This run uses the ASAP7 PDK with modified .lib files. The gates' delay, capacitance and power values were changed, so the results differ from those of the original ASAP7. The other PDK files (.lef, .gds, wire RC) are unchanged.

[src/rtl/snax_csr_responder_pkg.sv]
// -----------------------------------------------------------------------------
// snax_csr_responder_pkg
// Shared constants and types for the SNAX CSR responder.
//   - Address offsets of the control, status and performance CSRs, relative to
//     the first address after the RW and RO register blocks.
//   - Bit positions inside the control and status words.
//   - Launch FSM state encoding.
//   - Saturating increment used by the optional busy-cycle counter.
// -----------------------------------------------------------------------------
package snax_csr_responder_pkg;

  // Offsets added to (NumRwCsr + NumRoCsr) to form the special CSR addresses
  localparam int unsigned CtrlOffset   = 0;
  localparam int unsigned StatusOffset = 1;
  localparam int unsigned PerfOffset   = 2;

  // Control word: bit0 requests a launch
  localparam int unsigned CtrlStartBit = 0;

  // Status word: bit0 accelerator busy, bit1 launch pending
  localparam int unsigned StatusBusyBit = 0;
  localparam int unsigned StatusPendBit = 1;

  localparam int unsigned PerfWidth = 32;

  typedef enum logic [0:0] {
    IDLE   = 1'b0,
    LAUNCH = 1'b1
  } state_e;

  // Increment that sticks at the all-ones value instead of wrapping
  function automatic logic [PerfWidth-1:0] sat_inc(input logic [PerfWidth-1:0] value);
    if (&value) begin
      return value;
    end else begin
      return value + PerfWidth'(1);
    end
  endfunction

endpackage

[src/rtl/fifo_v3.sv]
// -----------------------------------------------------------------------------
// fifo_v3
// Synchronous FIFO with the common_cells fifo_v3 parameter set, reduced to the
// ports the CSR responder needs.
// Parameters:
//   FALL_THROUGH  1: data_i visible on data_o when empty; 0: registered only
//   DATA_WIDTH    entry width
//   DEPTH         number of entries (>=1, need not be a power of two)
// Ports:
//   clk_i, rst_ni   clock, asynchronous active-low reset
//   flush_i         synchronous clear of all entries
//   full_o, empty_o occupancy flags
//   data_i, push_i  write side (push ignored when full)
//   data_o, pop_i   read side (pop ignored when empty)
// -----------------------------------------------------------------------------
module fifo_v3 #(
  parameter bit          FALL_THROUGH = 1'b0,
  parameter int unsigned DATA_WIDTH   = 32,
  parameter int unsigned DEPTH        = 8
) (
  input  logic                  clk_i,
  input  logic                  rst_ni,
  input  logic                  flush_i,
  output logic                  full_o,
  output logic                  empty_o,
  input  logic [DATA_WIDTH-1:0] data_i,
  input  logic                  push_i,
  output logic [DATA_WIDTH-1:0] data_o,
  input  logic                  pop_i
);

  localparam int unsigned PtrW = (DEPTH > 1) ? $clog2(DEPTH) : 1;
  localparam int unsigned CntW = $clog2(DEPTH + 1);

  logic [DATA_WIDTH-1:0] mem_r [DEPTH];
  logic [PtrW-1:0]       wptr_r;
  logic [PtrW-1:0]       rptr_r;
  logic [CntW-1:0]       cnt_r;
  logic                  do_push_s;
  logic                  do_pop_s;
  logic                  bypass_s;

  // Wrap a pointer at DEPTH-1 so non-power-of-two depths work
  function automatic logic [PtrW-1:0] next_ptr(input logic [PtrW-1:0] ptr);
    if (ptr == PtrW'(DEPTH - 1)) begin
      return '0;
    end else begin
      return ptr + PtrW'(1);
    end
  endfunction

  // Flags, fall-through bypass and read data
  always_comb begin
    full_o    = (cnt_r == CntW'(DEPTH));
    empty_o   = (cnt_r == '0) && !(FALL_THROUGH && push_i);
    bypass_s  = FALL_THROUGH && (cnt_r == '0) && push_i && pop_i;
    do_push_s = push_i && !full_o && !bypass_s;
    do_pop_s  = pop_i && (cnt_r != '0);
    if (FALL_THROUGH && (cnt_r == '0)) begin
      data_o = data_i;
    end else begin
      data_o = mem_r[rptr_r];
    end
  end

  // Storage, pointers and occupancy count
  always_ff @(posedge clk_i or negedge rst_ni) begin
    if (!rst_ni) begin
      wptr_r <= '0;
      rptr_r <= '0;
      cnt_r  <= '0;
      for (int i = 0; i < int'(DEPTH); i++) begin
        mem_r[i] <= '0;
      end
    end else if (flush_i) begin
      wptr_r <= '0;
      rptr_r <= '0;
      cnt_r  <= '0;
    end else begin
      if (do_push_s) begin
        mem_r[wptr_r] <= data_i;
        wptr_r        <= next_ptr(wptr_r);
      end
      if (do_pop_s) begin
        rptr_r <= next_ptr(rptr_r);
      end
      case ({do_push_s, do_pop_s})
        2'b10:   cnt_r <= cnt_r + CntW'(1);
        2'b01:   cnt_r <= cnt_r - CntW'(1);
        default: cnt_r <= cnt_r;
      endcase
    end
  end

endmodule

[src/rtl/snax_csr_responder.sv]
// -----------------------------------------------------------------------------
// snax_csr_responder
// Target end of the SNAX CSR request/response channel. Holds the accelerator's
// RW configuration bank, serves reads (RW, RO, status, perf) through an
// in-order response buffer and hands the RW bank to the accelerator with a
// valid/ready launch handshake.
// Optional feature: define SNAX_CSR_RESPONDER_PERF_EN to add a 32-bit saturating
// busy-cycle counter readable at PerfAddr; otherwise PerfAddr reads 0.
// Ports:
//   clk_i, rst_ni                       clock, asynchronous active-low reset
//   csr_req_{addr,data,write,valid}_i   request channel, csr_req_ready_o back
//   csr_rsp_{data,valid}_o              read response channel, csr_rsp_ready_i back
//   csr_rw_set_o                        RW bank, CSR i at [i*DataWidth +: DataWidth]
//   csr_rw_set_valid_o / _ready_i       launch handshake
//   csr_ro_set_i                        read-only values from the accelerator
//   acc_busy_i                          accelerator running
// -----------------------------------------------------------------------------
module snax_csr_responder
  import snax_csr_responder_pkg::*;
#(
  parameter int unsigned NumRwCsr  = 8,
  parameter int unsigned NumRoCsr  = 2,
  parameter int unsigned DataWidth = 32,
  parameter int unsigned AddrWidth = 32,
  parameter int unsigned RspDepth  = 2
) (
  input  logic                          clk_i,
  input  logic                          rst_ni,
  input  logic [AddrWidth-1:0]          csr_req_addr_i,
  input  logic [DataWidth-1:0]          csr_req_data_i,
  input  logic                          csr_req_write_i,
  input  logic                          csr_req_valid_i,
  output logic                          csr_req_ready_o,
  output logic [DataWidth-1:0]          csr_rsp_data_o,
  output logic                          csr_rsp_valid_o,
  input  logic                          csr_rsp_ready_i,
  output logic [NumRwCsr*DataWidth-1:0] csr_rw_set_o,
  output logic                          csr_rw_set_valid_o,
  input  logic                          csr_rw_set_ready_i,
  input  logic [NumRoCsr*DataWidth-1:0] csr_ro_set_i,
  input  logic                          acc_busy_i
);

  localparam int unsigned RwIdxW = (NumRwCsr > 1) ? $clog2(NumRwCsr) : 1;
  localparam int unsigned RoIdxW = (NumRoCsr > 1) ? $clog2(NumRoCsr) : 1;

  localparam logic [AddrWidth-1:0] RoBase     = AddrWidth'(NumRwCsr);
  localparam logic [AddrWidth-1:0] RoEnd      = AddrWidth'(NumRwCsr + NumRoCsr);
  localparam logic [AddrWidth-1:0] CtrlAddr   = AddrWidth'(NumRwCsr + NumRoCsr + CtrlOffset);
  localparam logic [AddrWidth-1:0] StatusAddr = AddrWidth'(NumRwCsr + NumRoCsr + StatusOffset);
  localparam logic [AddrWidth-1:0] PerfAddr   = AddrWidth'(NumRwCsr + NumRoCsr + PerfOffset);

  logic [DataWidth-1:0] rw_bank_r [NumRwCsr];
  logic [DataWidth-1:0] ro_arr_s  [NumRoCsr];
  state_e               state_r;
  logic                 set_valid_r;
  logic                 rst_done_r;

  logic                 is_rw_s;
  logic                 is_ro_s;
  logic                 is_ctrl_s;
  logic                 is_status_s;
  logic                 is_perf_s;
  logic [RwIdxW-1:0]    rw_idx_s;
  logic [RoIdxW-1:0]    ro_idx_s;
  logic                 stall_s;
  logic                 req_fire_s;
  logic                 launch_fire_s;
  logic [DataWidth-1:0] status_s;
  logic [DataWidth-1:0] perf_rd_s;
  logic [DataWidth-1:0] rd_data_s;

  logic                 fifo_full_s;
  logic                 fifo_empty_s;
  logic                 fifo_push_s;
  logic                 fifo_pop_s;
  logic [DataWidth-1:0] fifo_data_s;

  for (genvar i = 0; i < int'(NumRoCsr); i++) begin : g_ro_unpack
    assign ro_arr_s[i] = csr_ro_set_i[i*DataWidth +: DataWidth];
  end

  for (genvar i = 0; i < int'(NumRwCsr); i++) begin : g_rw_pack
    assign csr_rw_set_o[i*DataWidth +: DataWidth] = rw_bank_r[i];
  end

  // Address decode, acceptance and launch handshake
  always_comb begin
    is_rw_s       = (csr_req_addr_i < RoBase);
    is_ro_s       = (csr_req_addr_i >= RoBase) && (csr_req_addr_i < RoEnd);
    is_ctrl_s     = (csr_req_addr_i == CtrlAddr);
    is_status_s   = (csr_req_addr_i == StatusAddr);
    is_perf_s     = (csr_req_addr_i == PerfAddr);
    rw_idx_s      = csr_req_addr_i[RwIdxW-1:0];
    ro_idx_s      = RoIdxW'(csr_req_addr_i - RoBase);
    // While the bank is offered to the accelerator it must not change, so
    // writes that could alter it (RW or another start) wait; reads never do.
    stall_s       = (state_r == LAUNCH) && csr_req_write_i && (is_rw_s || is_ctrl_s);
    // No pop bypass: a full buffer blocks every request, writes included.
    csr_req_ready_o = rst_done_r && !fifo_full_s && !stall_s;
    req_fire_s    = csr_req_valid_i && csr_req_ready_o;
    launch_fire_s = set_valid_r && csr_rw_set_ready_i;
  end

  // Status word and read-data mux, sampled in the accept cycle
  always_comb begin
    status_s                = '0;
    status_s[StatusBusyBit] = acc_busy_i;
    status_s[StatusPendBit] = (state_r == LAUNCH);
    if (is_rw_s) begin
      rd_data_s = rw_bank_r[rw_idx_s];
    end else if (is_ro_s) begin
      rd_data_s = ro_arr_s[ro_idx_s];
    end else if (is_status_s) begin
      rd_data_s = status_s;
    end else if (is_perf_s) begin
      rd_data_s = perf_rd_s;
    end else begin
      rd_data_s = '0;
    end
  end

  // Request channel opens only after the first clock out of reset
  always_ff @(posedge clk_i or negedge rst_ni) begin
    if (!rst_ni) begin
      rst_done_r <= 1'b0;
    end else begin
      rst_done_r <= 1'b1;
    end
  end

  // RW configuration bank
  always_ff @(posedge clk_i or negedge rst_ni) begin
    if (!rst_ni) begin
      for (int i = 0; i < int'(NumRwCsr); i++) begin
        rw_bank_r[i] <= '0;
      end
    end else if (req_fire_s && csr_req_write_i && is_rw_s) begin
      rw_bank_r[rw_idx_s] <= csr_req_data_i;
    end
  end

  // Launch FSM with registered handshake valid
  always_ff @(posedge clk_i or negedge rst_ni) begin
    if (!rst_ni) begin
      state_r     <= IDLE;
      set_valid_r <= 1'b0;
    end else begin
      case (state_r)
        IDLE: begin
          if (req_fire_s && csr_req_write_i && is_ctrl_s && csr_req_data_i[CtrlStartBit]) begin
            state_r     <= LAUNCH;
            set_valid_r <= 1'b1;
          end
        end
        LAUNCH: begin
          if (launch_fire_s) begin
            state_r     <= IDLE;
            set_valid_r <= 1'b0;
          end
        end
        default: begin
          state_r     <= IDLE;
          set_valid_r <= 1'b0;
        end
      endcase
    end
  end

  assign csr_rw_set_valid_o = set_valid_r;

`ifdef SNAX_CSR_RESPONDER_PERF_EN
  logic [PerfWidth-1:0] perf_r;

  // Busy-cycle counter, restarted by each accepted launch
  always_ff @(posedge clk_i or negedge rst_ni) begin
    if (!rst_ni) begin
      perf_r <= '0;
    end else if (launch_fire_s) begin
      perf_r <= '0;
    end else if (acc_busy_i) begin
      perf_r <= sat_inc(perf_r);
    end
  end

  assign perf_rd_s = DataWidth'(perf_r);
`else
  assign perf_rd_s = '0;
`endif

  // Only reads produce responses
  assign fifo_push_s = req_fire_s && !csr_req_write_i;
  assign fifo_pop_s  = !fifo_empty_s && csr_rsp_ready_i;

  fifo_v3 #(
    .FALL_THROUGH (1'b0),
    .DATA_WIDTH   (DataWidth),
    .DEPTH        (RspDepth)
  ) i_rsp_fifo (
    .clk_i   (clk_i),
    .rst_ni  (rst_ni),
    .flush_i (1'b0),
    .full_o  (fifo_full_s),
    .empty_o (fifo_empty_s),
    .data_i  (rd_data_s),
    .push_i  (fifo_push_s),
    .data_o  (fifo_data_s),
    .pop_i   (fifo_pop_s)
  );

  assign csr_rsp_valid_o = !fifo_empty_s;
  assign csr_rsp_data_o  = fifo_empty_s ? '0 : fifo_data_s;

endmodule
[config.mk]
export PLATFORM = asap7
export DESIGN_NAME = snax_csr_responder
export DESIGN_NICKNAME = d
export VERILOG_FILES = /design/src/rtl/snax_csr_responder_pkg.sv /design/src/rtl/fifo_v3.sv /design/src/rtl/snax_csr_responder.sv
export SDC_FILE = /design/constraint.sdc
export NUM_CORES = 1
export LEC_CHECK = 0
export ABC_AREA = 0
export BC_NLDM_LIB_FILES = /design/modified/asap7sc7p5t_AO_RVT_FF_nldm_211120.lib /design/modified/asap7sc7p5t_INVBUF_RVT_FF_nldm_220122.lib /design/modified/asap7sc7p5t_OA_RVT_FF_nldm_211120.lib /design/modified/asap7sc7p5t_SIMPLE_RVT_FF_nldm_211120.lib /design/modified/asap7sc7p5t_SEQ_RVT_FF_nldm_220123.lib
export BUFFER_PORTS_ARGS = -buffer_cell BUFx2_ASAP7_75t_R
export CAP_MARGIN = 0
export CORE_MARGIN = 1
export CORE_UTILIZATION = 51
export CORNER = BC
export CTS_CLUSTER_DIAMETER = 5
export DETAILED_ROUTE_END_ITERATION = 10
export PLACE_DENSITY = 0.79
export SKIP_LAST_GASP = 1
export SLEW_MARGIN = 20
export SYNTH_ARGS = -nofsm -noshare
export SYNTH_HDL_FRONTEND = slang
export SYNTH_SLANG_ARGS = --single-unit
export TNS_END_PERCENT = 20
[constraint.sdc]
# times in ps, capacitances in fF
create_clock -name clk_i -period 130 [get_ports clk_i]
set_input_delay 13 -clock clk_i [delete_from_list [all_inputs] [get_ports clk_i]]
set_output_delay 13 -clock clk_i [all_outputs]
set_load 2 [all_outputs]
[asap7_excerpts/config.mk]
# From asap7/config.mk (excerpt)
# A value set with ?= is a default, which the design's own settings replace.
export DONT_USE_CELLS          = *x1p*_ASAP7* *xp*_ASAP7*
export DONT_USE_CELLS          += SDF* ICG*
export IO_PLACER_H             ?= M4
export IO_PLACER_V             ?= M5
export PLACE_DENSITY ?= 0.60
export MIN_ROUTING_LAYER       ?= M2
export MIN_CLK_ROUTING_LAYER   ?= M4
export MAX_ROUTING_LAYER       ?= M7
[asap7_excerpts/tech.lef]
# From asap7/lef/asap7_tech_1x_201209.lef (excerpt)
LAYER M2
  TYPE ROUTING ;
  DIRECTION HORIZONTAL ;
  WIDTH 0.018 ;
  PITCH 0.045 0.036 ;
END M2
LAYER M3
  TYPE ROUTING ;
  DIRECTION VERTICAL ;
  PITCH 0.036 ;
  WIDTH 0.018 ;
END M3
LAYER M4
  TYPE ROUTING ;
  DIRECTION HORIZONTAL ;
  PITCH 0.048 ;
  WIDTH 0.024 ;
END M4
LAYER M5
  TYPE ROUTING ;
  DIRECTION VERTICAL ;
  PITCH 0.048 ;
  WIDTH 0.024 ;
END M5
LAYER M6
  TYPE ROUTING ;
  DIRECTION HORIZONTAL ;
  PITCH 0.064 ;
  WIDTH 0.032 ;
END M6
LAYER M7
  TYPE ROUTING ;
  DIRECTION VERTICAL ;
  PITCH 0.064 ;
  WIDTH 0.032 ;
  TYPE ROUTING ;
  DIRECTION VERTICAL ;
END M7
# From asap7/lef/asap7sc7p5t_28_R_1x_220121a.lef (excerpt)
SITE asap7sc7p5t
  CLASS CORE ;
  SIZE 0.054 BY 0.270 ;
END asap7sc7p5t
[asap7_excerpts/setRC.tcl]
# From asap7/setRC.tcl (excerpt)
# kohm/um and fF/um, for estimates until the routed wires are extracted.
set_layer_rc -layer M2 -resistance 4.62311E-02 -capacitance 1.84542E-01
set_layer_rc -layer M3 -resistance 3.63251E-02 -capacitance 1.53955E-01
set_layer_rc -layer M4 -resistance 2.03083E-02 -capacitance 1.89434E-01
set_layer_rc -layer M5 -resistance 1.93005E-02 -capacitance 1.71593E-01
set_layer_rc -layer M6 -resistance 1.18619E-02 -capacitance 1.76146E-01
set_layer_rc -layer M7 -resistance 1.25311E-02 -capacitance 1.47030E-01
set_wire_rc -signal -resistance 3.23151E-02 -capacitance 1.73323E-01
set_wire_rc -clock -resistance 5.13971E-02 -capacitance 1.44549E-01
[asap7_excerpts/modified/cells.lib]
/* Modified .lib (not the original ASAP7 values) */
/* An excerpt, not the whole library; the values are the modified ones that the flow read. It holds,
   for a selection of cell families, the type with the most total area after synthesis of the first
   run. It also covers part of the worst setup path after synthesis of the first run. Delay tables
   are given for some arcs of that path, cut to the rows and columns near its slews and loads. Where
   several tables fit an arc's edges, the slowest sets its delay; tables that set no delay on this
   path are left out. Further tables are examples, with their first few index points only. All files
   have the units and conditions of the first. Other cells, attributes and tables are omitted. */
/* /design/modified/asap7sc7p5t_AO_RVT_FF_nldm_211120.lib (modified) */
library (asap7sc7p5t_AO_RVT_FF_nldm_211120) {
  delay_model : table_lookup;
  capacitive_load_unit (1,ff);
  leakage_power_unit : "1pW";
  time_unit : "1ps";
  voltage_unit : "1V";
  nom_voltage : 0.77;
  lu_table_template (delay_template_7x7_x1) {
    variable_1 : input_net_transition;
    variable_2 : total_output_net_capacitance;
  }
  cell (AO21x1_ASAP7_75t_R) {
    area : 0.08748;
    leakage_power () {
      value : 127.944;
    }
    pin (Y) {
      direction : output;
      function : "(A1 * A2) + (B)";
      timing () {
        related_pin : "A1";
        timing_sense : positive_unate;
        timing_type : combinational;
        cell_fall (delay_template_7x7_x1) {
          index_1 ("5, 10");
          index_2 ("0.72, 1.44");
          values ( \
            "9.55226, 11.0155", \
            "10.5522, 12.0146" \
          );
        }
      }
    }
    pin (A1) {
      direction : input;
      capacitance : 0.688209;
    }
    pin (A2) {
      direction : input;
      capacitance : 0.703932;
    }
    pin (B) {
      direction : input;
      capacitance : 0.704254;
    }
  }
}
/* /design/modified/asap7sc7p5t_INVBUF_RVT_FF_nldm_220122.lib (modified) */
library (asap7sc7p5t_INVBUF_RVT_FF_nldm_211120) {
  lu_table_template (delay_template_7x7_x1) {
    variable_1 : input_net_transition;
    variable_2 : total_output_net_capacitance;
  }
  cell (BUFx2_ASAP7_75t_R) {
    area : 0.0729;
    leakage_power () {
      value : 98.2858;
    }
    pin (Y) {
      direction : output;
      function : "A";
    }
    pin (A) {
      direction : input;
      capacitance : 0.657828;
    }
  }
  cell (BUFx3_ASAP7_75t_R) {
    area : 0.08748;
    pin (Y) {
      direction : output;
      function : "A";
      timing () {
        related_pin : "A";
        timing_sense : positive_unate;
        timing_type : combinational;
        cell_fall (delay_template_7x7_x1) {
          index_1 ("5, 10");
          index_2 ("5.76, 11.52, 23.04");
          values ( \
            "13.3667, 17.2528, 24.6046", \
            "14.6694, 18.5571, 25.9199" \
          );
        }
      }
    }
    pin (A) {
      direction : input;
      capacitance : 0.790605;
    }
  }
  cell (INVx1_ASAP7_75t_R) {
    area : 0.04374;
    leakage_power () {
      value : 44.0319;
    }
    pin (Y) {
      direction : output;
      function : "!A";
      timing () {
        related_pin : "A";
        timing_sense : negative_unate;
        timing_type : combinational;
        cell_fall (delay_template_7x7_x1) {
          index_1 ("20, 40");
          index_2 ("0.72, 1.44");
          values ( \
            "5.80429, 7.92496", \
            "7.2938, 10.153" \
          );
        }
      }
    }
    pin (A) {
      direction : input;
      capacitance : 0.772599;
    }
  }
}
/* /design/modified/asap7sc7p5t_OA_RVT_FF_nldm_211120.lib (modified) */
library (asap7sc7p5t_OA_RVT_FF_nldm_211120) {
  lu_table_template (delay_template_7x7_x1) {
    variable_1 : input_net_transition;
    variable_2 : total_output_net_capacitance;
  }
  power_lut_template (power_template_7x7_x1) {
    variable_1 : input_transition_time;
    variable_2 : total_output_net_capacitance;
  }
  cell (OA21x2_ASAP7_75t_R) {
    area : 0.10206;
    leakage_power () {
      value : 99.4501;
    }
    pin (Y) {
      direction : output;
      function : "(A1 * B) + (A2 * B)";
      timing () {
        related_pin : "B";
        timing_sense : positive_unate;
        timing_type : combinational;
        when : "(A1 * !A2)";
        cell_rise (delay_template_7x7_x1) {
          index_1 ("5, 10");
          index_2 ("1.44, 2.88");
          values ( \
            "8.92133, 10.3243", \
            "9.42629, 10.8284" \
          );
        }
      }
      internal_power () {
        related_pin : "B";
        when : "(!A1 * A2)";
        rise_power (power_template_7x7_x1) {
          index_1 ("5, 10");
          index_2 ("1.44, 2.88, 5.76");
          values ( \
            "0.302907, 0.316925, 0.332546", \
            "0.294676, 0.307764, 0.324215" \
          );
        }
      }
    }
    pin (A1) {
      direction : input;
      capacitance : 0.754396;
    }
    pin (A2) {
      direction : input;
      capacitance : 0.791158;
    }
    pin (B) {
      direction : input;
      capacitance : 0.776312;
    }
  }
}
/* /design/modified/asap7sc7p5t_SIMPLE_RVT_FF_nldm_211120.lib (modified) */
library (asap7sc7p5t_SIMPLE_RVT_FF_nldm_250407) {
  lu_table_template (delay_template_7x7) {
    variable_1 : input_net_transition;
    variable_2 : total_output_net_capacitance;
  }
  power_lut_template (power_template_7x7) {
    variable_1 : input_transition_time;
    variable_2 : total_output_net_capacitance;
  }
  cell (AND2x2_ASAP7_75t_R) {
    area : 0.08748;
    cell_leakage_power : 130.687;
    leakage_power () {
      value : 130.687;
    }
    pin (Y) {
      direction : output;
      function : "(A * B)";
      timing () {
        related_pin : "A";
        timing_sense : positive_unate;
        timing_type : combinational;
        cell_rise (delay_template_7x7) {
          index_1 ("5, 10, 20");
          index_2 ("1.44, 2.88, 5.76");
          values ( \
            "9.82207, 11.5039, 14.4051", \
            "10.4777, 12.1579, 15.0552", \
            "11.6477, 13.3368, 16.2427" \
          );
        }
      }
    }
    pin (A) {
      direction : input;
      capacitance : 0.746496;
    }
    pin (B) {
      direction : input;
      capacitance : 0.761655;
    }
  }
  cell (NAND2x1_ASAP7_75t_R) {
    area : 0.08748;
    cell_leakage_power : 89.818;
    leakage_power () {
      value : 89.818;
    }
    pin (Y) {
      direction : output;
      function : "(!A) + (!B)";
      timing () {
        related_pin : "B";
        timing_sense : negative_unate;
        timing_type : combinational;
        cell_rise (delay_template_7x7) {
          index_1 ("10, 20, 40");
          index_2 ("0.72, 1.44, 2.88");
          values ( \
            "5.22859, 6.64398, 9.30643", \
            "6.73095, 8.6028, 11.5674", \
            "8.9309, 11.3833, 15.2753" \
          );
        }
      }
      internal_power () {
        related_pin : "B";
        rise_power (power_template_7x7) {
          index_1 ("5, 10");
          index_2 ("0.72, 1.44");
          values ( \
            "0.284891, 0.311478", \
            "0.259838, 0.282905" \
          );
        }
      }
    }
    pin (A) {
      direction : input;
      capacitance : 1.12214;
    }
    pin (B) {
      direction : input;
      capacitance : 1.12377;
    }
  }
  cell (NOR2x1_ASAP7_75t_R) {
    area : 0.08748;
    cell_leakage_power : 62.8459;
    leakage_power () {
      value : 62.8459;
    }
    pin (Y) {
      direction : output;
      function : "(!A * !B)";
      timing () {
        related_pin : "A";
        timing_sense : negative_unate;
        timing_type : combinational;
        cell_rise (delay_template_7x7) {
          index_1 ("5, 10, 20");
          index_2 ("0.72, 1.44");
          values ( \
            "4.94239, 6.31843", \
            "5.83015, 7.25011", \
            "6.97387, 8.66686" \
          );
        }
      }
    }
    pin (A) {
      direction : input;
      capacitance : 1.41627;
    }
    pin (B) {
      direction : input;
      capacitance : 1.43545;
    }
  }
  cell (OR3x1_ASAP7_75t_R) {
    area : 0.08748;
    pin (Y) {
      direction : output;
      function : "(A) + (B) + (C)";
      timing () {
        related_pin : "C";
        timing_sense : positive_unate;
        timing_type : combinational;
        cell_fall (delay_template_7x7) {
          index_1 ("10, 20");
          index_2 ("0.72, 1.44, 2.88");
          values ( \
            "11.9668, 13.4552, 15.9249", \
            "12.9544, 14.4359, 16.9068" \
          );
        }
      }
    }
    pin (A) {
      direction : input;
      capacitance : 0.804045;
    }
    pin (B) {
      direction : input;
      capacitance : 0.75422;
    }
    pin (C) {
      direction : input;
      capacitance : 0.79491;
    }
  }
  cell (OR4x1_ASAP7_75t_R) {
    area : 0.10206;
    cell_leakage_power : 108.581;
    leakage_power () {
      value : 108.581;
    }
    pin (Y) {
      direction : output;
      function : "(A) + (B) + (C) + (D)";
    }
    pin (A) {
      direction : input;
      capacitance : 0.808024;
    }
    pin (B) {
      direction : input;
      capacitance : 0.754783;
    }
    pin (C) {
      direction : input;
      capacitance : 0.753171;
    }
    pin (D) {
      direction : input;
      capacitance : 0.775445;
    }
  }
  cell (TIEHIx1_ASAP7_75t_R) {
    area : 0.04374;
    cell_leakage_power : 0.968628;
    leakage_power () {
      value : 0.968628;
    }
    pin (H) {
      direction : output;
      function : "1";
    }
  }
  cell (XNOR2x2_ASAP7_75t_R) {
    area : 0.16038;
    cell_leakage_power : 196.044;
    leakage_power () {
      value : 196.044;
    }
    pin (Y) {
      direction : output;
      function : "(A * B) + (!A * !B)";
      timing () {
        related_pin : "A";
        timing_sense : non_unate;
        timing_type : combinational;
        cell_rise (delay_template_7x7) {
          index_1 ("5, 10");
          index_2 ("1.44, 2.88, 5.76");
          values ( \
            "19.9059, 22.0826, 25.9906", \
            "21.0151, 23.197, 27.101" \
          );
        }
      }
    }
    pin (A) {
      direction : input;
      capacitance : 1.14717;
    }
    pin (B) {
      direction : input;
      capacitance : 1.0752;
    }
  }
}
/* /design/modified/asap7sc7p5t_SEQ_RVT_FF_nldm_220123.lib (modified) */
library (asap7sc7p5t_SEQ_RVT_FF_nldm_220123) {
  lu_table_template (delay_template_7x7) {
    variable_1 : input_net_transition;
    variable_2 : total_output_net_capacitance;
  }
  power_lut_template (passive_power_template_7x1) {
    variable_1 : input_transition_time;
  }
  cell (DFFASRHQNx1_ASAP7_75t_R) {
    area : 0.37908;
    leakage_power () {
      value : 306.98;
    }
    pin (QN) {
      direction : output;
      function : "IQN";
      timing () {
        related_pin : "CLK";
        timing_sense : non_unate;
        timing_type : rising_edge;
        cell_rise (delay_template_7x7) {
          index_1 ("5, 10");
          index_2 ("2.88, 5.76, 11.52");
          values ( \
            "25.0049, 30.231, 39.1211", \
            "25.83, 31.0551, 39.9651" \
          );
        }
      }
    }
    pin (CLK) {
      direction : input;
      capacitance : 0.49812;
      internal_power () {
        when : "(!D * !RESETN * !SETN * !QN)";
        rise_power (passive_power_template_7x1) {
          index_1 ("5, 10, 20");
          values ( \
            "0.284325, 0.280211, 0.276226" \
          );
        }
      }
    }
    pin (D) {
      direction : input;
      capacitance : 0.617195;
    }
    pin (RESETN) {
      direction : input;
      capacitance : 0.79488;
    }
    pin (SETN) {
      direction : input;
      capacitance : 1.15282;
    }
    ff (IQN,IQNN) {
      clear : "!SETN";
      clocked_on : "CLK";
      next_state : "!D";
      preset : "!RESETN";
    }
  }
}
# results with the modified .lib
* The excerpt's cells in the synthesized netlist of the first run *
instances and area
  cell type                      number  area (um^2)
  DFFASRHQNx1                    327     123.959
  OA21x2                         288     29.393
  NAND2x1                        324     28.344
  INVx1                          302     13.209
  AO21x1                         141     12.335
  AND2x2                         117     10.235
  BUFx2                          100     7.290
  BUFx3                          30      2.624
  NOR2x1                         18      1.575
  OR4x1                          13      1.327
  OR3x1                          13      1.137
  XNOR2x2                        4       0.642
  TIEHIx1                        1       0.044
  types not in the excerpt (25)  260     38.331
  total                          1,938   270.444

* Cell delays on the worst setup path before layout of the first run *
No wires, ideal clock.

start of the path
  path type = flip-flop to flip-flop
  clock arrival at the launching flip-flop = 0.0 ps

arcs
  cell type    arc        transitions   input slew (ps)  fanout  output load (fF)  cell delay (ps)
  DFFASRHQNx1  CLK -> QN  rise -> rise  0.0              5       5.90              29.6
  INVx1        A -> Y     rise -> fall  24.1             1       0.68              6.0
  AO21x1       A1 -> Y    fall -> fall  7.1              1       0.79              10.1
  BUFx3        A -> Y     fall -> fall  5.2              8       6.98              14.2
  OR3x1        C -> Y     fall -> fall  11.9             1       0.79              12.3
  BUFx3        A -> Y     fall -> fall  5.2              8       8.48              15.2
  OR2x2        B -> Y     fall -> fall  13.9             1       1.52              11.0
  BUFx6f       A -> Y     fall -> fall  4.8              9       7.67              11.4
  BUFx3        A -> Y     fall -> fall  8.0              10      11.94             18.3
  NAND2x1      B -> Y     fall -> rise  18.3             1       0.78              6.6
  OA21x2       B -> Y     rise -> rise  7.5              1       0.62              8.4

at the end point
  arrival = 143.3 ps
  required time = 122.2 ps
  setup slack = -21.1 ps

# results with the modified .lib
==> results of run 1 <==
power breakdown:
group	total (mW)	leakage, nW	switching, mW	internal [mW]
clock network	5.92	19.5	2.01	3.91
logic	4.16	233	1.70	2.46
registers	3.52	66.9	0.257	3.26
total	13.6	319	3.97	9.63
cell usage after synthesis (all sizes together) (6+ instances only):
cell type,instances
OA211,39
NOR2,19
AO221,21
INV,303
OA21,288
DFFASRHQN,327
OR2,7
AND2,117
AOI211,23
AO22,7
AO211,6
BUF,174
NAND2,324
AO21,141
OR3,13
AOI22,6
OA22,25
OR4,14
OA222,48
AND3,14
through the flow:
stage | std cells | power, mW | instance area, sq um | utilization, % | hold WS, ps
2_1_floorplan | 2265 | 5.87 | 286 | - | 3.87
3_3_place_gp | 2824 | 6.62 | 320 | 61.5 | 21.1
3_5_place_dp | 2824 | 6.66 | 320 | 61.5 | 21.4
4_1_cts | 3199 | 13.5 | 365 | 70.2 | 0.0484
5_1_grt | 3242 | 13.9 | 373 | 71.6 | 0.453
6_report | 3242 | 13.6 | 373 | 71.6 | 2.30
sequential cells by signal, summed over array words and instances, names as in the netlist:
name                flops
i_rsp_fifo.wptr_r       1
csr_rw_set_o          256
i_rsp_fifo.cnt_r        2
i_rsp_fifo.rptr_r       1
csr_rw_set_valid_o      1
state_r                 1
i_rsp_fifo.mem_r       64
rst_done_r              1
routing by layer:
layer | track usage, % | wire length, microns
M2 | 35.7 | 2600
M3 | 32.6 | 4240
M4 | 4.98 | 1430
M5 | 3.57 | 317
M6 | 0 | 0
M7 | 0 | 0
worst min-delay path by stage:
| stage | startpoint | endpoint | slack [ps] | cells past startpoint |
|---|---|---|---|---|
| CTS | csr_req_addr_i[5] | i_rsp_fifo.mem_r[7] | 0.05 | 6 |
| detailed placement | i_rsp_fifo.mem_r[7] | i_rsp_fifo.mem_r[7] | 21 | 1 |
| floorplan | rst_ni | csr_rw_set_o[0] | 4 | 0 |
| finish | csr_ro_set_i[33] | i_rsp_fifo.mem_r[1] | 2 | 6 |
| global route | csr_ro_set_i[33] | i_rsp_fifo.mem_r[1] | 0.5 | 6 |
| global placement | i_rsp_fifo.mem_r[2] | i_rsp_fifo.mem_r[2] | 21 | 1 |
logic make-up (layout without fill, tap and decap cells):
logic type	count (synthesis)	after routing	synth area share [%]
compound gates	616	619	25.9
simple gates	513	513	16.8
buf+inv	477	1283	11.1
flops	327	327	45.8
xor+xnor	4	4	0.237
other cells	1	328	0.0162
area by class of cell:
type,count,area (sq um)
Inverter,303,13.3
Sequential cell,327,124
Fill cell,2299,148
Multi-Input combinational cell,1136,120
Timing Repair Buffer,903,78.0
Tap cell,168,4.90
Clock buffer,52,15.5
Clock inverter,25,2.80
Tie cell,328,14.3
critical path, delay by kind of cell, from the launching register on:
kind	cells	cell delay, ps
compound gates	1	18
flops	1	24
simple gates	1	7
buf+inv	3	33
what timing repair did:
action	in CTS	in global routing
setup buffers	14	27
pin swaps	16	14
hold buffers	274	1
cloned	10	15
hold endpoints to repair	399	2
setup endpoints to repair	276	326
resized for setup	121	50
==> flow_summary.toml, run 1 <==
[run_status]
status = "finished, violations left"
violations = "setup timing"

[final_layout]
antenna_cells = 0
drive_gt1_share_pct = 51.2
final_nets = 3176
areaGrowthSynthToFinish_pct = 37.8
final_common_cell = "BUFx2"
final_cell_mix = "675 x BUFx2, 328 x TIEHIx1, 327 x DFFASRHQNx1, 300 x INVx1, 288 x OA21x2"

[detailed_routing]
wl_microns = 8590
vias = 24000
detail_route.vias_per_cell = 7.39
ant_nets = 0
drcViolationCount = 0
wire_per_inst_microns = 2.65
first_pass_iters = 4
drt_iter0_markers = 581

[worst_setup_path]
worst_setup_path_start_kind = "flip-flop"
crit_path_end_kind = "primary output"
timing.rr.start = "state_r"
crit_path_end = "csr_rsp_data_o[10]"
slowest_delay_ps = 24
r2r_slack_ps = -26
crit_chain = "BUFx6f, NAND2x2, BUFx12f, OA211x2, BUFx6f"
critPathKind = "reg2out"
crit_start = "i_rsp_fifo.cnt_r[1]"
cp.arrival_ps = 147
cp_slowest_cell = "DFFASRHQNx1"
crit_top_cell = "BUFx6f"
r2r-end = "csr_rw_set_o[169]"
reg2reg_depth = 9
cp_data_required_time_ps = 117
path_max_fanout = 17

[timing]
fmax_ghz = 6.25
rsz0062_at_grt = "yes"
min_period_ps = 160
finClkSkew_ps = 7.85
fin_crit_sh_pct = 123
tightest_slew_ps = 73.2
drv_slew = 0
slew_headroom_pct = 77.1
finalHoldViolCount = 0
setup_viol = 329
worst_slack_ps = -30.1
fin_tns_setup_ps = -5243

[synthesis]
async_reset_ff_share_pct = 100
synth_flop_cell = "DFFASRHQNx1"
synthesis.area_sq_um = 270
synth_cell_types = 38
syn_inst = 1938
yosysSeqAreaShare_pct = 45.8
yosysTopAreaCellShare_pct = 45.8
ys_seq_elements = 327
avgSynthCellArea_sq_um = 0.140
netlist_top_cells_area = "DFFASRHQNx1 46%, OA21x2 11%, NAND2x1 10%"
yosys_warnings = 1
yosys.area.top_type = "DFFASRHQNx1"

[run]
cap_violations = 0

[global_routing]
grt_max_degree = 39
grt_usage_pct = 15.7
overflow = 0
grt_pass1_wl_microns = 12200
grt_pass1_vias = 21600

[power]
peakVddDrop_v = 0.0162
p_leak_nw = 319
p_per_area_mw_per_mm2 = 36500

[cts]
cts_htree_levels = 2
cts_made_buffers = 42
clock-root-buffer = "BUFx8"
cts_sinks = 327
cts.reportedPaths.clkPinSlew_ps = 8
cts_tree = "done"
cts.path.max_buffers = 3
clk_latency_ps = 60

[min_path]
holdCritPathClass = "in2reg"

[floorplanning]
die_x_microns = 25.0
io_pins = 426
core-area_sq_um = 521
die-area_sq_um = 626
rows = 84
die_y_microns = 25.0
initial_core_util_pct = 52.0

[placement]
portBuffers = 425
dpl_worst_slack_ps = -34.3
post-dp-hpwl_microns = 5880
gp_congestion = 0.598
(Power assumes the default switching activity.)
==> inputs of run 2 (changes only) <==
SYNTH_HIERARCHICAL = 1   (was not set)
SYNTH_MINIMUM_KEEP_SIZE = 0   (was not set)
# results with the modified .lib
==> flow_summary.toml, run 2 <==
[cts]
clock-root-buffer = "BUFx8"
clk_latency_ps = 60
cts_htree_levels = 2
cts.reportedPaths.clkPinSlew_ps = 10
cts.path.max_buffers = 3
cts_tree = "done"
cts_sinks = 327
cts_made_buffers = 40

[worst_setup_path]
crit_path_end_kind = "primary output"
cp_data_required_time_ps = 117
path_max_fanout = 8
slowest_delay_ps = 23
cp.arrival_ps = 151
worst_setup_path_start_kind = "flip-flop"
critPathKind = "reg2out"
cp_slowest_cell = "DFFASRHQNx1"
crit_chain = "BUFx3, AND2x4, INVx6, BUFx12f, AND2x2, BUFx6f"

[global_routing]
grt_usage_pct = 17.6
grt_max_degree = 45
grt_pass1_wl_microns = 13200
grt_pass1_vias = 22300
overflow = 0

[floorplanning]
die_x_microns = 24.7
core-area_sq_um = 508
io_pins = 426
rows = 83
die-area_sq_um = 612
die_y_microns = 24.7
initial_core_util_pct = 51.9

[synthesis]
synth.top_cells.by_count = "338 x INVx1, 327 x DFFASRHQNx1, 296 x OA21x2"
synthesis.area_sq_um = 264
yosys_warnings = 33
ys_seq_elements = 327
yosysTopAreaCellShare_pct = 47.0
netlist_top_cells_area = "DFFASRHQNx1 47%, OA21x2 11%, AO21x1 9.6%"
yosys.area.top_type = "DFFASRHQNx1"
yosysSeqAreaShare_pct = 47.0
syn_inst = 1939
avgSynthCellArea_sq_um = 0.136
synth_cell_types = 40
synth.most_common_cell = "INVx1"
synth_flop_cell = "DFFASRHQNx1"
async_reset_ff_share_pct = 100

[timing]
fin_crit_sh_pct = 126
worst_slack_ps = -33.7
setup_viol = 355
fmax_ghz = 6.11
rsz0062_at_grt = "yes"
finClkSkew_ps = 7.60
tightest_slew_ps = 114
min_period_ps = 164
slew_headroom_pct = 64.4
finalHoldViolCount = 0
drv_slew = 0

[detailed_routing]
wire_per_inst_microns = 2.91
ant_nets = 0
drt_iter0_markers = 587
vias = 24800
drcViolationCount = 0
wl_microns = 9230
detail_route.vias_per_cell = 7.82
first_pass_iters = 4

[final_layout]
final_cell_count_no_fill = 3168
design_area_sq_um = 362
antenna_cells = 0
final_common_cell = "BUFx2"
final_nets = 3105
drive_gt1_share_pct = 46.9
final_cell_mix = "609 x BUFx2, 334 x INVx1, 328 x TIEHIx1, 327 x DFFASRHQNx1, 296 x OA21x2"
areaGrowthSynthToFinish_pct = 37.5
fin_util_pct = 71.3
largest_reg_flops = 256
fillers = 2376

[placement]
placed_area_sq_um = 321
dpl.cell_count = 2854
portBuffers = 425
gp_congestion = 0.636
post-dp-hpwl_microns = 6650

[power]
p_per_area_mw_per_mm2 = 23700
peakVddDrop_v = 0.0140
p_leak_nw = 300

[min_path]
holdCritPathClass = "in2async"

[run_status]
violations = "setup timing"
status = "finished, violations left"

[run]
cap_violations = 0
## run 2: cell types whose count changed after synthesis, moves of 28 or more
cell     change
BUFx2       +49
AO21x2      +60
AO21x1     +149
AND3x1      +54
AO32x1      +60
INVx1       +36
OA222x2     -44
AND2x2      -46
NAND2x1    -282
AO22x1      +45
OAI22x1     +28
## run 2: layout make-up
type                       count  area [sq um]  area share (%)
inverter                     341          15.1            4.16
clock inverter                22          4.01            1.11
multi-input combinational   1081           110            30.5
sequential                   327           124            34.2
tap                          166          4.84            1.34
timing repair buffer         849          74.6            20.6
tie                          330          14.4            3.98
clock buffer                  52          15.0            4.14
## run 2: path summary, 6_finish.rpt
path	endpoint	from	slack [ps]	cells past startpoint
setup / recovery	csr_rsp_data_o[8]	i_rsp_fifo/cnt_r[1]	-34	6
hold / removal	i_rsp_fifo/mem_r[58]	rst_ni	1	4
setup reg to reg	csr_rw_set_o[154]	i_rsp_fifo/cnt_r[1]	-27	9
hold reg to reg	i_rsp_fifo/mem_r[17]	i_rsp_fifo/mem_r[17]	29	2
max in group asynchronous	i_rsp_fifo/mem_r[14]	rst_ni	72	5
min in group clk_i	csr_rw_set_o[207]	csr_req_data_i[15]	3	5
## run 2: power by group
part | switching [mW] | internal, mW | total (mW)
logic | 0.559 | 0.414 | 0.973
clock network | 2.06 | 3.79 | 5.85
registers | 0.00374 | 1.76 | 1.76
total | 2.62 | 5.96 | 8.58
## run 2: cell families after synthesis
logic type,count (synthesis),synth area share [%]
buffers and inverters,529,11.8
DFF,327,47.0
AOI/OAI and AO/OA,820,31.9
xor gates and xnor gates,2,0.122
other,3,0.0498
and+or+nand+nor,258,9.05
## run 2: metal layers
metal	wire (microns)	GRT usage, %	up-vias
M6	0	0.0101	2
M7	7	0.119	-
M1	-	-	8290
M5	362	4.10	2
M2	2540	38.3	13100
M3	4510	36.5	2973
M4	1800	7.14	446
## run 2: through the flow
step / TNS (ps) / power [mW] / hold slack (ps) / setup slack (ps)
floorplan: -2348 / 2.23 / 3.87 / -12.7
global placement: -6913 / 2.52 / 25.2 / -24.8
detailed placement: -7219 / 2.53 / 25.2 / -25.8
CTS: -5906 / 8.52 / 0.0116 / -33.9
global route: -8636 / 8.72 / 0.155 / -40.7
finish: -7469 / 8.58 / 1.16 / -33.7
## run 2: critical path, delay by kind of cell (launching register included)
kind | cells | cell delay, ps
buffers and inverters | 4 | 42
flip-flops | 1 | 23
AND/OR/NAND/NOR | 2 | 21
## run 2: repair_timing
| action | CTS | global route |
|---|---|---|
| setup endpoints to repair | 355 | 358 |
| endpoints found under the hold margin | 637 | 5 |
| resized for setup | 78 | 59 |
| setup buffers | 8 | 3 |
| gates cloned | 14 | 3 |
| hold buffers | 208 | 4 |
| pin swaps | 16 | 20 |
